$ cat src/rtl/mem_arb_pkg.sv
// Shared encodings for the inst/data memory arbiter: source ids,
// access-size constants and the address-phase lock state.
package mem_arb_pkg;

    localparam logic SRC_INST = 1'b0;
    localparam logic SRC_DATA = 1'b1;

    localparam logic [1:0] SIZE_BYTE = 2'd0;
    localparam logic [1:0] SIZE_HALF = 2'd1;
    localparam logic [1:0] SIZE_WORD = 2'd2;

    // Bit 0 of a locked state carries the frozen source id.
    typedef enum logic [1:0] {
        LK_IDLE = 2'b00,
        LK_INST = 2'b10,
        LK_DATA = 2'b11
    } lock_e;

    function automatic lock_e lock_of(input logic src);
        return (src == SRC_DATA) ? LK_DATA : LK_INST;
    endfunction

endpackage

$ cat src/rtl/arb_order_fifo.sv
// In-order source-id FIFO: one bit per outstanding memory transaction.
// Ports: clk, resetn, push/din, pop, full, empty, head (oldest entry).
import mem_arb_pkg::*;

module arb_order_fifo #(
    parameter int DEPTH = 2
) (
    input  logic clk,
    input  logic resetn,
    input  logic push,
    input  logic din,
    input  logic pop,
    output logic full,
    output logic empty,
    output logic head
);

    localparam int IW = (DEPTH > 1) ? $clog2(DEPTH) : 1;
    localparam int PW = $clog2(DEPTH) + 1;
    localparam logic [PW-1:0] PTR_MSB = PW'(1) << (PW - 1);

    logic [PW-1:0]    wr_ptr;
    logic [PW-1:0]    rd_ptr;
    logic [IW-1:0]    wr_idx;
    logic [IW-1:0]    rd_idx;
    logic [DEPTH-1:0] mem;
    logic             do_push;
    logic             do_pop;

    generate
        if (DEPTH == 1) begin : g_one
            assign wr_idx = '0;
            assign rd_idx = '0;
        end else begin : g_many
            assign wr_idx = wr_ptr[IW-1:0];
            assign rd_idx = rd_ptr[IW-1:0];
        end
    endgenerate

    assign empty = (wr_ptr == rd_ptr);
    // Wrap bits differ, index bits equal.
    assign full  = ((wr_ptr ^ rd_ptr) == PTR_MSB);
    assign head  = mem[rd_idx];

    // A simultaneous pop frees the slot a push into a full FIFO needs.
    assign do_pop  = pop && !empty;
    assign do_push = push && (!full || do_pop);

    always_ff @(posedge clk or negedge resetn) begin
        if (!resetn) begin
            wr_ptr <= '0;
            rd_ptr <= '0;
            mem    <= '0;
        end else begin
            if (do_push) begin
                mem[wr_idx] <= din;
                wr_ptr      <= wr_ptr + PW'(1);
            end
            if (do_pop) begin
                rd_ptr <= rd_ptr + PW'(1);
            end
        end
    end

endmodule

$ cat src/rtl/mem_arbiter.sv
// Two-to-one SRAM-like arbiter: fetch (i_*) and data (d_*) share m_*.
// Ports: i_*/d_* requester sides, m_* memory side, optional perf_*
// counters when MEM_ARBITER_PERF_EN is defined.
import mem_arb_pkg::*;

module mem_arbiter #(
    parameter int MAX_OUTSTANDING = 2,
    parameter int STARVE_LIMIT    = 4
) (
    input  logic        clk,
    input  logic        resetn,
    input  logic        i_req,
    input  logic        i_wr,
    input  logic [1:0]  i_size,
    input  logic [3:0]  i_wstrb,
    input  logic [31:0] i_addr,
    input  logic [31:0] i_wdata,
    output logic        i_addr_ok,
    output logic        i_data_ok,
    output logic [31:0] i_rdata,
    input  logic        d_req,
    input  logic        d_wr,
    input  logic [1:0]  d_size,
    input  logic [3:0]  d_wstrb,
    input  logic [31:0] d_addr,
    input  logic [31:0] d_wdata,
    output logic        d_addr_ok,
    output logic        d_data_ok,
    output logic [31:0] d_rdata,
    output logic        m_req,
    output logic        m_wr,
    output logic [1:0]  m_size,
    output logic [3:0]  m_wstrb,
    output logic [31:0] m_addr,
    output logic [31:0] m_wdata,
    input  logic        m_addr_ok,
    input  logic        m_data_ok,
    input  logic [31:0] m_rdata
`ifdef MEM_ARBITER_PERF_EN
    ,
    output logic [31:0] perf_i_grants,
    output logic [31:0] perf_d_grants,
    output logic [31:0] perf_full_stall
`endif
);

    localparam logic [3:0] LIMIT = 4'(STARVE_LIMIT);

    lock_e      state_q;
    lock_e      state_d;
    logic       sel;
    logic       accept;
    logic [3:0] starve;
    logic       starve_hit;
    logic       fifo_full;
    logic       fifo_empty;
    logic       fifo_head;
    logic       pop;

    assign starve_hit = (starve == LIMIT);

    always_ff @(posedge clk or negedge resetn) begin
        if (!resetn) state_q <= LK_IDLE;
        else         state_q <= state_d;
    end

    always_comb begin
        sel     = SRC_INST;
        m_req   = 1'b0;
        state_d = LK_IDLE;
        unique case (state_q)
            LK_INST: begin
                sel   = SRC_INST;
                m_req = 1'b1;
            end
            LK_DATA: begin
                sel   = SRC_DATA;
                m_req = 1'b1;
            end
            default: begin
                m_req = !fifo_full && (i_req || d_req);
                sel   = (d_req && !(i_req && starve_hit))
                        ? SRC_DATA : SRC_INST;
            end
        endcase
        if (m_req && !m_addr_ok) state_d = lock_of(sel);

        m_wr    = (sel == SRC_DATA) ? d_wr    : i_wr;
        m_size  = (sel == SRC_DATA) ? d_size  : i_size;
        m_wstrb = (sel == SRC_DATA) ? d_wstrb : i_wstrb;
        m_addr  = (sel == SRC_DATA) ? d_addr  : i_addr;
        m_wdata = (sel == SRC_DATA) ? d_wdata : i_wdata;
    end

    assign accept    = m_req && m_addr_ok;
    assign i_addr_ok = accept && (sel == SRC_INST);
    assign d_addr_ok = accept && (sel == SRC_DATA);

    // Counts data wins over a waiting fetch; reaching LIMIT flips priority.
    always_ff @(posedge clk or negedge resetn) begin
        if (!resetn) begin
            starve <= '0;
        end else if (!i_req) begin
            starve <= '0;
        end else if (accept) begin
            if (sel == SRC_INST)  starve <= '0;
            else if (!starve_hit) starve <= starve + 4'd1;
        end
    end

    arb_order_fifo #(
        .DEPTH (MAX_OUTSTANDING)
    ) u_order (
        .clk    (clk),
        .resetn (resetn),
        .push   (accept),
        .din    (sel),
        .pop    (pop),
        .full   (fifo_full),
        .empty  (fifo_empty),
        .head   (fifo_head)
    );

    // A stray response with nothing outstanding is dropped.
    assign pop       = m_data_ok && !fifo_empty;
    assign i_data_ok = pop && (fifo_head == SRC_INST);
    assign d_data_ok = pop && (fifo_head == SRC_DATA);
    assign i_rdata   = m_rdata;
    assign d_rdata   = m_rdata;

    rsp_needs_outstanding: assert property (
        @(posedge clk) disable iff (!resetn)
        !(m_data_ok && fifo_empty)
    ) else $warning("mem_arbiter: m_data_ok with no outstanding request");

`ifdef MEM_ARBITER_PERF_EN
    always_ff @(posedge clk or negedge resetn) begin
        if (!resetn) begin
            perf_i_grants   <= '0;
            perf_d_grants   <= '0;
            perf_full_stall <= '0;
        end else begin
            if (i_addr_ok) perf_i_grants <= perf_i_grants + 32'd1;
            if (d_addr_ok) perf_d_grants <= perf_d_grants + 32'd1;
            if (fifo_full && (i_req || d_req))
                perf_full_stall <= perf_full_stall + 32'd1;
        end
    end
`endif

endmodule
$ cat config.mk
export PLATFORM = asap7
export DESIGN_NAME = mem_arbiter
export DESIGN_NICKNAME = d
export VERILOG_FILES = /design/src/rtl/mem_arb_pkg.sv /design/src/rtl/arb_order_fifo.sv /design/src/rtl/mem_arbiter.sv
export SDC_FILE = /design/constraint.sdc
export NUM_CORES = 1
export LEC_CHECK = 0
export ABC_AREA = 1
export BUFFER_PORTS_ARGS = -buffer_cell BUFx2_ASAP7_75t_R
export CORE_ASPECT_RATIO = 1.2
export CORE_UTILIZATION = 33
export CORNER = WC
export CTS_BUF_LIST = BUFx4_ASAP7_75t_R BUFx8_ASAP7_75t_R
export CTS_CLUSTER_DIAMETER = 40
export CTS_CLUSTER_SIZE = 40
export DETAILED_ROUTE_END_ITERATION = 8
export PLACE_DENSITY = 0.86
export SLEW_MARGIN = 5
export SYNTH_ARGS = -nofsm -noshare
export SYNTH_HDL_FRONTEND = slang
export SYNTH_SLANG_ARGS = --single-unit
$ cat constraint.sdc
# times in ps, capacitances in fF
create_clock -name clk -period 440 [get_ports clk]
set_clock_uncertainty 5 [all_clocks]
set_input_delay 88 -clock clk [delete_from_list [all_inputs] [get_ports clk]]
set_output_delay 88 -clock clk [all_outputs]
set_load 2 [all_outputs]
# Word level (Yosys, flattened, before mapping)
# Index checks and enable logic that the tools add are counted.
dict set report word_totals {
  output_inout_bits 140
  ff_bits 12
  input_bits 180
  word_cells 61
}
dict set report classes {
  n_addsub 3
  reduce_logical 21
  n_eq_ne 7
  order_cmp 3
  bitwise_logic 3
  muxes 19
}
# operator count
set ops {}
lappend ops {{32-bit 2-to-1 mux} 2}
lappend ops {{4-bit 2-to-1 mux} 5}
lappend ops {{1-bit logical AND} 13}
lappend ops {{1-bit 2-to-1 mux} 7}
lappend ops {{2-bit == test, second input constant} 3}
lappend ops {{2-bit by 1-bit adder with 2-bit output, second input constant} 2}
lappend ops {{4-bit by 1-bit adder with 4-bit output, second input constant} 1}
lappend ops {{4-bit by 3-bit == test with 1-bit output, second input constant} 1}
lappend ops {{1-bit logical NOT} 4}
lappend ops {{1-bit by 2-bit less-than comparator with 1-bit output, second input constant} 2}
lappend ops {{2-bit 2-to-1 mux} 2}
lappend ops {{3-bit != test, second input constant} 1}
lappend ops {{2-bit bitwise mux} 1}
lappend ops {{2-bit == test} 1}
lappend ops {{1-bit logical OR} 2}
lappend ops {{2-bit by 1-bit != test with 1-bit output, second input constant} 1}
lappend ops {{1-bit NOT} 2}
lappend ops {{1-bit one-hot mux with 2 select lines} 1}
lappend ops {{2-bit AND reduction} 1}
lappend ops {{2-bit OR reduction} 1}
lappend ops {{2-bit XOR} 1}
lappend ops {{1-bit demux with 1-bit select} 1}
lappend ops {{1-bit >= comparator, second input constant} 1}

# Longest topological paths before layout
# Gate-level depths: netlist (run 1).
dict set report logic_depth {
  word_depth 9
  ltp_mapped 9
  mapped_depth_nobuf 8
}

# By module
# Synthesis (run 1) repeated with hierarchy kept, for this count alone.
dict set report hier_totals {
  cells_unflattened 323
  area_unflattened_um2 35.692
}
# mod seq_area_each_um2 area_per_inst_um2 cells_each n_inst
set modules_own_cells {}
lappend modules_own_cells {mem_arbiter 2.274 29.787 284 1}
lappend modules_own_cells {arb_order_fifo 2.274 5.905 39 1}

# Worst setup path before layout (run 1)
# OpenSTA, ideal clock, no wires.
dict set report synth_path {
  path_kind {register to output}
  from {register starve[0]}
  to {output m_wdata[14]}
  n_path_buf 2
  required_ps 347.0
  setup_slack_ps -24.4
  t_arrival_ps 371.4
  path_stages_with_launch 9
  path_cell_list {DFFASRHQNx1 NAND2x2 NOR2x1 AOI21x1 NOR2x2 BUFx12f BUFx12f AND2x4 AO21x2}
}
dict set report synth_between {
  elab_chain_cells 7
}
# element line
set synth_rtl {}
lappend synth_rtl {{start, declared} mem_arbiter.sv:53} ;# logic [3:0] starve;
lappend synth_rtl {{start signal, assigned} mem_arbiter.sv:107} ;# else if (!starve_hit) starve <= starve + 4'd1;
lappend synth_rtl {{4-bit by 3-bit == test with 1-bit output} mem_arbiter.sv:60} ;# assign starve_hit = (starve == LIMIT);
lappend synth_rtl {{1-bit logical AND} mem_arbiter.sv:82} ;# sel = (d_req && !(i_req && starve_hit))
lappend synth_rtl {{1-bit logical NOT} mem_arbiter.sv:82}
lappend synth_rtl {{1-bit logical AND} mem_arbiter.sv:82}
lappend synth_rtl {{1-bit 2-to-1 mux} mem_arbiter.sv:83} ;# ? SRC_DATA : SRC_INST;
lappend synth_rtl {{1-bit one-hot mux with 2 select lines} mem_arbiter.sv:71} ;# unique case (state_q)
lappend synth_rtl {{32-bit 2-to-1 mux} mem_arbiter.sv:92} ;# m_wdata = (sel == SRC_DATA) ? d_wdata : i_wdata;
lappend synth_rtl {{end, declared} mem_arbiter.sv:35} ;# output logic [31:0] m_wdata,
# No other way between the ends.

# Worst setup path after layout (run 1)
dict set report layout_path {
  from {register starve[0]}
  to {output m_addr[26]}
}
dict set report layout_between {
  elab_chain_cells 7
}
# element line
set layout_rtl {}
lappend layout_rtl {{4-bit by 3-bit == test with 1-bit output} mem_arbiter.sv:60}
lappend layout_rtl {{1-bit logical AND} mem_arbiter.sv:82}
lappend layout_rtl {{1-bit logical NOT} mem_arbiter.sv:82}
lappend layout_rtl {{1-bit logical AND} mem_arbiter.sv:82}
lappend layout_rtl {{1-bit 2-to-1 mux} mem_arbiter.sv:83}
lappend layout_rtl {{1-bit one-hot mux with 2 select lines} mem_arbiter.sv:71}
lappend layout_rtl {{32-bit 2-to-1 mux} mem_arbiter.sv:91} ;# m_addr = (sel == SRC_DATA) ? d_addr : i_addr;
lappend layout_rtl {{end, declared} mem_arbiter.sv:34} ;# output logic [31:0] m_addr,
# No other way between the ends.

==> results of run 1 <==
## registers in the layout, summed over array words and instances (netlist names)
| signal | cells |
|---|---|
| u_order.mem | 2 |
| starve | 4 |
| u_order.wr_ptr | 2 |
| state_q | 2 |
| u_order.rd_ptr | 2 |
## Yosys cell counts, drive strengths merged
library cell	n
XOR2	7
DFFASRHQN	12
INV	15
OA211	1
TIEHI	1
NAND3	2
NOR2	15
NAND2	18
AND3	2
XNOR2	3
AND2	74
AO21	73
OAI21	10
AOI21	4
BUF	85
## kinds of logic (layout without fill, tap and decap cells)
kind of cell              Yosys count  after routing
AOI/OAI and AO/OA                  88             88
xor gates and xnor gates           10             10
buffers and inverters             100            281
DFF                                12             12
other                               1             12
and+or+nand+nor                   111            111
## critical path, stage by stage, from the launching register on
cell and delay (ps):
DFFASRHQNx1 106, NAND2x2 32, NOR2x1 28, AOI21x1 32, NOR2x2 32, BUFx6f 44
BUFx12f 33, AND2x2 30, AO21x2 42, BUFx6f 28
## path summary, 6_finish.rpt
check / end / slack [ps] / cells after the start
setup / recovery: m_addr[26] / -130 / 9
hold / removal: u_order.rd_ptr[0]$_DFFE_PN0P_ / 16 / 1
setup reg to reg: u_order.mem[0]$_DFFE_PN0P_ / 13 / 10
hold reg to reg: u_order.mem[1]$_DFFE_PN0P_ / 98 / 3
max in group asynchronous: starve[2]$_DFFE_PN0P_ / 389 / 1
min in group clk: state_q[1]$_DFF_PN0_ / 59 / 3
## repair_timing
action,CTS,global route
hold buffers,0,0
gates cloned,0,6
gates resized for setup,11,159
setup endpoints to repair,75,75
pin swaps,0,4
setup buffers,3,7
## area by class of cell
type | instances | area (µm²)
fill | 473 | 45.14
timing repair buffer | 263 | 25.84
multi-input combinational | 209 | 23.27
sequential | 12 | 4.549
tap | 82 | 2.391
inverter | 15 | 0.8019
tie | 12 | 0.5249
clock buffer | 3 | 0.3062
## power by group through the flow
stage | Sequential (mW) | Clock [mW] | Combinational [mW]
5_1_grt | 0.0423 | 0.0182 | 0.436
2_1_floorplan | 0.0411 | 0 | 0.260
6_report | 0.0416 | 0.0174 | 0.421
4_1_cts | 0.0418 | 0.0174 | 0.329
3_3_place_gp | 0.0423 | 0 | 0.311
3_5_place_dp | 0.0428 | 0 | 0.314
## routing by layer
layer / wire length [µm] / vias to the layer above
M2: 358 / 1673
M6: 11 / 0
M1: - / 1330
M5: 134 / 37
M4: 183 / 181
M3: 504 / 286
M7: 0 / -
## stage by stage
step | power [mW] | std cells
after floorplan | 0.3009 | 333
after global placement | 0.3530 | 578
after detailed placement | 0.3571 | 578
after CTS | 0.3882 | 584
after global routing | 0.4962 | 596
final | 0.4796 | 596
==> metrics.txt, run 1 <==
vias in the first global route 3433; post-layout util 56.10%; failing checks setup timing; area post-placement 49.06 µm²; clock power share 3.6%; Port-buffer cells 223; grt total ovfl 0; global-route track usage on M2 15.82%; CTS tree done; Min-Delay Path Class input pin to asynchronous set/reset pin; final hold vios 0; xor/xnor cell area share of the yosys netlist 4.639%; crit-path max FO 8; layout cell share with drive strength beyond 1 82.68%; post-synthesis simple-gate area fraction 30.87%; Flop pwr share 8.7%; Worst-Skew Late Latency 68 ps; # nets final 696; # rows 41; Layout area overhead 66.85%; Final Max Tran Viols 0; Initial Utilization 33.62%; DR vias 3507; Mapped Area 34.57 µm²; Max VDD drop 3.035 mV; adder-cell share of the synthesized area 0%; GRT M3 Usage 14.75%; GRT busiest layer M2; WL per Instance 2.000 µm; WS Path Type register to output port; Max Root-Sink Buffers 2; number of max-cap violations 0; post-synth top area cell AO21x2; Inserted Diodes 0; f_max 1753 MHz; CP Capture Type output port; first-pass GRT wire length 1595 µm; status finished with violations; FF-to-FF Start starve[1]$_DFFE_PN0P_; Final min period 570.5 ps; Root Driver BUFx4; Cells after Synth 322; Leakage Power 804.0 nW; commonest cells after routing, fill and taps aside 186 x BUFx2, 68 x AO21x2, 56 x BUFx6f; DRC 0; startpoint types register; share of the synthesized area in the top cell type 20.08%; setup TNS -8666 ps; DIE WIDTH 11.34 µm; Final Cycle Share 129.7%; RSZ-0062 raised after global routing true; sequential area share after synthesis 13.16%; design area 57.68 µm²; Internal 298.7 µW; die area 149.9 µm²; switching part of the total 37.55%; min setup slack post-route -130.5 ps; DP Wirelength 956.4 µm; synth warn 1; Num Clock Sinks 12; Final setup viols 74; commonest non-fill, non-tap cell in the layout BUFx2; # H-tree levels 1; Worst EP arrival 477 ps; M4 Use GR 3.310%; Max-slew headroom 70.55%; # IOs 320; area of the core 102.8 µm²; Vias/cell 5.884; die height 13.21 µm; Yosys reg bits 12; Comb pwr share 87.7%; post-synthesis cell type count 24; Power Dens Cells 8315 nW/µm²; Synth area leaders AO21x2 20%, AND2x2 16%, BUFx2 15%; worst slew pin tran 94.23 ps; largest net degree at the start of global routing 33; Min Hold Slack 16.15 ps; Avg Cell Area, Syn 0.1074 µm²; first drt pass iteration count 2; total track usage 8.117%; NetSw 180.1 µW; CTS Buf Count 3; Worst-path clk slew 24 ps; worst slack at placement -54.02 ps; post-synthesis compound-gate area fraction 26.40%; Worst Setup SP starve[0]$_DFFE_PN0P_; largest family of logic cells by synthesized area simple AND/OR/NAND/NOR gates; Routed Antenna Nets 0; WL final 1192 µm; GP Congestion 0.5846; DR iter-0 viols 28; CP required 347 ps
Power figures use the tool's default switching activity.
==> inputs of run 2 (changes only) <==
--- a/config.mk
+++ b/config.mk
@@ -7,14 +7,16 @@
 export LEC_CHECK = 0
 export ABC_AREA = 1
 export BUFFER_PORTS_ARGS = -buffer_cell BUFx2_ASAP7_75t_R
+export CELL_PAD_IN_SITES_DETAIL_PLACEMENT = 1
+export CELL_PAD_IN_SITES_GLOBAL_PLACEMENT = 2
 export CORE_ASPECT_RATIO = 1.2
-export CORE_UTILIZATION = 33
+export CORE_UTILIZATION = 15
 export CORNER = WC
 export CTS_BUF_LIST = BUFx4_ASAP7_75t_R BUFx8_ASAP7_75t_R
 export CTS_CLUSTER_DIAMETER = 40
 export CTS_CLUSTER_SIZE = 40
 export DETAILED_ROUTE_END_ITERATION = 8
-export PLACE_DENSITY = 0.86
+export PLACE_DENSITY = 0.83
 export SLEW_MARGIN = 5
 export SYNTH_ARGS = -nofsm -noshare
 export SYNTH_HDL_FRONTEND = slang
==> run 2 against run 1 <==
Against the previous run:
- clock power hardly changed
- non-clock buffer count stayed put
- design area up 2.0%
- count of clock-buffer cells in the layout unchanged
- via count decreased by 2.8%
- critical path type unchanged
- the run still ends with setup timing unresolved
- die area rose by 97%
- core utilization fell by 30 points
- routed wire length is 9.2% higher
- maximum frequency increased by 0.77%
==> metrics.txt, run 2 (synthesis results as in run 1) <==
Inserted Diodes 0 (unchanged); min setup slack post-route -126.1 ps (was -130.5 ps); design area 58.84 µm² (was 57.68 µm²); WS Path Type register to output port (unchanged); RSZ-0062 raised after global routing true (unchanged); post-layout util 25.85% (was 56.10%); # H-tree levels 1 (unchanged); largest net degree at the start of global routing 19 (was 33); critical-path cell list INVx4, NAND2x2, NOR2x1, AOI21x1, NOR2x2, BUFx6f, BUFx6f, AND2x2, AO21x2, BUFx2 (was NAND2x2, NOR2x1, AOI21x1, NOR2x2, BUFx6f, BUFx12f, AND2x2, AO21x2, BUFx6f); Port-buffer cells 223 (unchanged); Largest stage delay, worst path 104 ps (was 106 ps); Final Max Tran Viols 0 (unchanged); DIE WIDTH 15.86 µm (was 11.34 µm); # IOs 320 (unchanged); DR iter-0 viols 40 (was 28); most frequent CP cell BUFx6f (unchanged); first drt pass iteration count 2 (unchanged); r2r worst-path depth 11 (was 10); Power Dens Cells 8165 nW/µm² (was 8315 nW/µm²); fill cell count 1257 (was 473); status finished with violations (unchanged); Max Root-Sink Buffers 2 (unchanged); slowest CP cell DFFASRHQNx1 (unchanged); die height 18.63 µm (was 13.21 µm); worst slew pin tran 98.22 ps (was 94.23 ps); Min Hold Slack 16.35 ps (was 16.15 ps); f_max 1766 MHz (was 1753 MHz); Max-slew headroom 69.31% (was 70.55%); Routed Antenna Nets 0 (unchanged); total power 480.5 µW (was 479.6 µW); area post-placement 50.33 µm² (was 49.06 µm²); Root Driver BUFx4 (unchanged); number of max-cap violations 0 (unchanged); GP Congestion 0.5249 (was 0.5846); wl on M2 457 µm (was 358 µm); Final Cycle Share 128.7% (was 129.7%); Seq. cell area 4.549 µm² (unchanged); WL final 1302 µm (was 1192 µm); # rows 61 (was 41); Worst Setup SP starve[2]$_DFFE_PN0P_ (was starve[0]$_DFFE_PN0P_); WL per Instance 2.047 µm (was 2.000 µm); Num Clock Sinks 12 (unchanged); FF-to-FF Start starve[2]$_DFFE_PN0P_ (was starve[1]$_DFFE_PN0P_); CTS tree done (unchanged); total track usage 4.975% (was 8.117%); CP required 347 ps (about the same); DRC 0 (unchanged); startpoint types register (unchanged); DR vias 3410 (was 3507); Most flops, register starve (unchanged); Initial Utilization 15.18% (was 33.62%); Final min period 566.1 ps (was 570.5 ps); Final setup viols 74 (unchanged); failing checks setup timing (unchanged); commonest cells after routing, fill and taps aside 186 x BUFx2, 69 x AO21x2, 57 x BUFx6f (was 186 x BUFx2, 68 x AO21x2, 56 x BUFx6f); Vias/cell 5.362 (was 5.884); final hold vios 0 (unchanged); CP Capture Type output port (unchanged); vias in the first global route 3478 (was 3433); Worst-path clk slew 24 ps (about the same); first-pass GRT wire length 1870 µm (was 1595 µm); Layout area overhead 70.22% (was 66.85%); Min-Delay Path Class input pin to asynchronous set/reset pin (unchanged); CTS Buf Count 3 (unchanged); DP Wirelength 1086 µm (was 956.4 µm); M3 WL 556 µm (was 504 µm); setup TNS -8696 ps (was -8666 ps); Worst EP arrival 473 ps (was 477 ps); Multi-input gate area 23.34 µm² (was 23.27 µm²); die area 295.4 µm² (was 149.9 µm²); layout cell share with drive strength beyond 1 82.88% (was 82.68%); Leakage Power 800.2 nW (was 804.0 nW); area of the core 227.7 µm² (was 102.8 µm²); grt total ovfl 0 (unchanged); crit-path max FO 9 (was 8); # nets final 696 (unchanged); M4 WL 166 µm (was 183 µm); Max VDD drop 1.472 mV (was 3.035 mV); commonest non-fill, non-tap cell in the layout BUFx2 (unchanged); Worst-Skew Late Latency 68 ps (about the same); flip-flop count of the largest register after layout 4 (unchanged)
## run 2: worst max-delay path: cells and delay by family (launching register included)
kind,cells,cell delay [ps]
buffers and inverters,4,123
flip-flops,1,104
AND/OR/NAND/NOR,4,103
AO/OA/AOI/OAI,2,71
## run 2: area by class of cell
| class | instances | area share [%] |
|---|---|---|
| tie cells | 12 | 0.8920 |
| flip-flops and latches | 12 | 7.730 |
| clock buffers | 3 | 0.5203 |
| inverters | 15 | 1.388 |
| multi-input cells | 209 | 39.67 |
| well taps | 122 | 6.046 |
| repair buffers | 263 | 43.76 |
## run 2: worst paths after layout
path | to | slack, ps
setup / recovery | m_addr[20] | -126
hold / removal | u_order.rd_ptr[0]$_DFFE_PN0P_ | 16
setup reg to reg | u_order.mem[1]$_DFFE_PN0P_ | 24
hold reg to reg | u_order.mem[0]$_DFFE_PN0P_ | 100
max in group asynchronous | starve[2]$_DFFE_PN0P_ | 389
min in group clk | state_q[1]$_DFF_PN0_ | 60
## run 2: repair_timing
action / 4_1_cts / 5_1_grt
setup buffers: 5 / 6
pin swaps: 12 / 2
hold buffers: 0 / 0
resized for setup: 145 / 21
endpoints found under the setup margin: 78 / 79
gates cloned: 3 / 1
## run 2: report_power, final
group,switching (mW),internal (mW),total [mW],leakage (nW)
combinational,0.163,0.257,0.421,769
sequential,0.00856,0.0340,0.0426,25.9
clock,0.00773,0.00958,0.0173,4.95
total,0.180,0.300,0.480,800
## run 2: stage by stage
step                      setup WS (ps)  instances
final                            -126.1        636
after CTS                        -129.5        629
after global routing             -149.9        636
after detailed placement         -59.87        618
after global placement           -52.31        618
after floorplan                  -22.58        333
## run 2: layer usage
layer | global-route usage, % | share of wire [%] | up-vias
M1 | - | - | 1330
M7 | 0 | 0 | -
M4 | 1.795 | 13 | 154
M5 | 2.440 | 8.6 | 42
M6 | 0.4709 | 0.77 | 0
M2 | 10.28 | 35 | 1635
M3 | 9.659 | 43 | 249
==> inputs of run 3 (changes only) <==
--- a/config.mk
+++ b/config.mk
@@ -17,6 +17,7 @@
 export CTS_CLUSTER_SIZE = 40
 export DETAILED_ROUTE_END_ITERATION = 8
 export PLACE_DENSITY = 0.83
+export SKIP_CTS_REPAIR_TIMING = 1
 export SLEW_MARGIN = 5
 export SYNTH_ARGS = -nofsm -noshare
 export SYNTH_HDL_FRONTEND = slang
==> run 3 against run 2 <==
Against the previous run:
- the run still ends with setup timing unresolved
- global-route usage shrank 0.39 points
- worst hold slack gained 0.23 ps
- die area is the same
- cell count grew 0.16%
- critical path depth is the same
- non-clock buffer count grew 1
- setup slack lost 5.5 ps
- clock power is essentially flat
- core utilization shrank 0.86 points
- register-to-register slack lost 33 ps
- design area shrank 3.3%
- largest cell class unchanged
- highest routed layer unchanged
==> metrics.txt, run 3 (synthesis results as in run 1) <==
clock power share 3.8% (was 3.6%); fill cell count 1248 (was 1257); RSZ-0062 raised after global routing true (unchanged); CP Capture Type output port (unchanged); WL per Instance 2.039 µm (was 2.047 µm); final hold vios 0 (unchanged); Max VDD drop 1.258 mV (was 1.472 mV); f_max 1749 MHz (was 1766 MHz); CTS Buf Count 3 (unchanged); first-pass GRT wire length 1740 µm (was 1870 µm); Worst EP arrival 479 ps (was 473 ps); # nets final 697 (was 696); Final Cycle Share 129.9% (was 128.7%); total track usage 4.581% (was 4.975%); number of max-cap violations 0 (unchanged); Comb pwr share 86.8% (was 87.5%); Num Clock Sinks 12 (unchanged); worst slack at placement -59.87 ps (unchanged); vias in the first global route 3317 (was 3478); Layout area overhead 64.53% (was 70.22%); area of the core 227.7 µm² (unchanged); layout cell share with drive strength beyond 1 82.91% (was 82.88%); crit-path max FO 9 (unchanged); die area 295.4 µm² (unchanged); Worst Setup SP starve[2]$_DFFE_PN0P_ (unchanged); Initial Utilization 15.18% (unchanged); Worst-Skew Late Latency 68 ps (about the same); FF-to-FF Start starve[2]$_DFFE_PN0P_ (unchanged); DIE WIDTH 15.86 µm (unchanged); Flop pwr share 9.4% (was 8.9%); GP Congestion 0.5249 (unchanged); Min Hold Slack 16.58 ps (was 16.35 ps); worst slew pin tran 98.22 ps (about the same); Inst Count DP 618 (unchanged); Most flops, register starve (unchanged); # rows 61 (unchanged); Root Driver BUFx4 (unchanged); startpoint types register (unchanged); NetSw 174.7 µW (was 179.5 µW); CTS tree done (unchanged); WL final 1299 µm (was 1302 µm); Non-Filler Instances 637 (was 636); Leakage Power 747.5 nW (was 800.2 nW); Inserted Diodes 0 (unchanged); post-layout util 24.98% (was 25.85%); Max-slew headroom 69.30% (was 69.31%); # H-tree levels 1 (unchanged); commonest cells after routing, fill and taps aside 197 x BUFx2, 69 x AO21x2, 40 x BUFx6f (was 186 x BUFx2, 69 x AO21x2, 57 x BUFx6f); CP required 347 ps (about the same); die height 18.63 µm (unchanged); M3 WL 564 µm (was 556 µm); switching part of the total 38.36% (was 37.37%); Vias/cell 5.338 (was 5.362); wl on M2 470 µm (was 457 µm); WS Path Type register to output port (unchanged); DRC 0 (unchanged); total power 455.4 µW (was 480.5 µW); failing checks setup timing (unchanged); # IOs 320 (unchanged); Final Max Tran Viols 0 (unchanged); M4 WL 149 µm (was 166 µm); Worst-path clk slew 24 ps (about the same); flip-flop count of the largest register after layout 4 (unchanged); DR iter-0 viols 55 (was 40); largest net degree at the start of global routing 19 (unchanged); first drt pass iteration count 2 (unchanged); Final setup viols 76 (was 74); DR vias 3400 (was 3410); Max Root-Sink Buffers 2 (unchanged); Port-buffer cells 223 (unchanged); Internal 280.0 µW (was 300.2 µW); Final min period 571.6 ps (was 566.1 ps); grt total ovfl 0 (unchanged); commonest non-fill, non-tap cell in the layout BUFx2 (unchanged); status finished with violations (unchanged); Min-Delay Path Class input pin to asynchronous set/reset pin (unchanged); min setup slack post-route -131.6 ps (was -126.1 ps); Power Dens Cells 8008 nW/µm² (was 8165 nW/µm²); DP Wirelength 1086 µm (unchanged); Routed Antenna Nets 0 (unchanged)
[run 3: cell type report]
class,count,area [µm²],share of cell area [%]
well taps,122,3.558,6.255
repair buffers,264,24.16,42.48
multi-input cells,209,22.99,40.43
tie cells,12,0.5249,0.9228
flip-flops and latches,12,4.549,7.998
inverters,15,0.7873,1.384
clock buffers,3,0.3062,0.5383
[run 3: metrics by stage]
| stage | setup TNS (ps) | area, µm² |
|---|---|---|
| after global routing | -10944 | 56.88 |
| after CTS | -9326 | 50.64 |
| final | -9140 | 56.88 |
| after detailed placement | -3574 | 50.33 |
| after floorplan | -1480 | 36.04 |
| after global placement | -3064 | 50.33 |
[run 3: worst paths after layout]
| path | to | slack (ps) | depth (start not counted) |
|---|---|---|---|
| worst max-delay path | m_wdata[30] | -132 | 10 |
| worst min-delay path | u_order.rd_ptr[0]$_DFFE_PN0P_ | 17 | 1 |
| worst max register to register | u_order.mem[1]$_DFFE_PN0P_ | -9 | 11 |
| worst min register to register | u_order.mem[0]$_DFFE_PN0P_ | 100 | 3 |
| max in group asynchronous | starve[2]$_DFFE_PN0P_ | 389 | 1 |
| min in group clk | state_q[1]$_DFF_PN0_ | 60 | 3 |
[run 3: worst max-delay path, stage by stage, from the launching register on]
cell	delay, ps
DFFASRHQNx1	104
INVx4	20
NAND2x2	16
NOR2x1	23
AOI21x1	32
NOR2x2	35
BUFx3	45
BUFx12f	32
AND2x2	30
AO21x2	38
BUFx3	31
[run 3: power by group through the flow]
stage | logic, mW | registers, mW | clock network, mW
after detailed placement | 0.318 | 0.0446 | 0
after global placement | 0.318 | 0.0443 | 0
final | 0.395 | 0.0427 | 0.0173
after CTS | 0.319 | 0.0441 | 0.0175
after global routing | 0.414 | 0.0434 | 0.0187
after floorplan | 0.260 | 0.0411 | 0
[run 3: metal layers]
layer	vias up	GRT usage, %	part of all wire, %
M7	-	0	0
M6	0	0.4709	0.77
M5	42	2.205	8.0
M4	152	1.741	11
M3	249	8.647	43
M2	1625	9.695	36
M1	1332	-	-
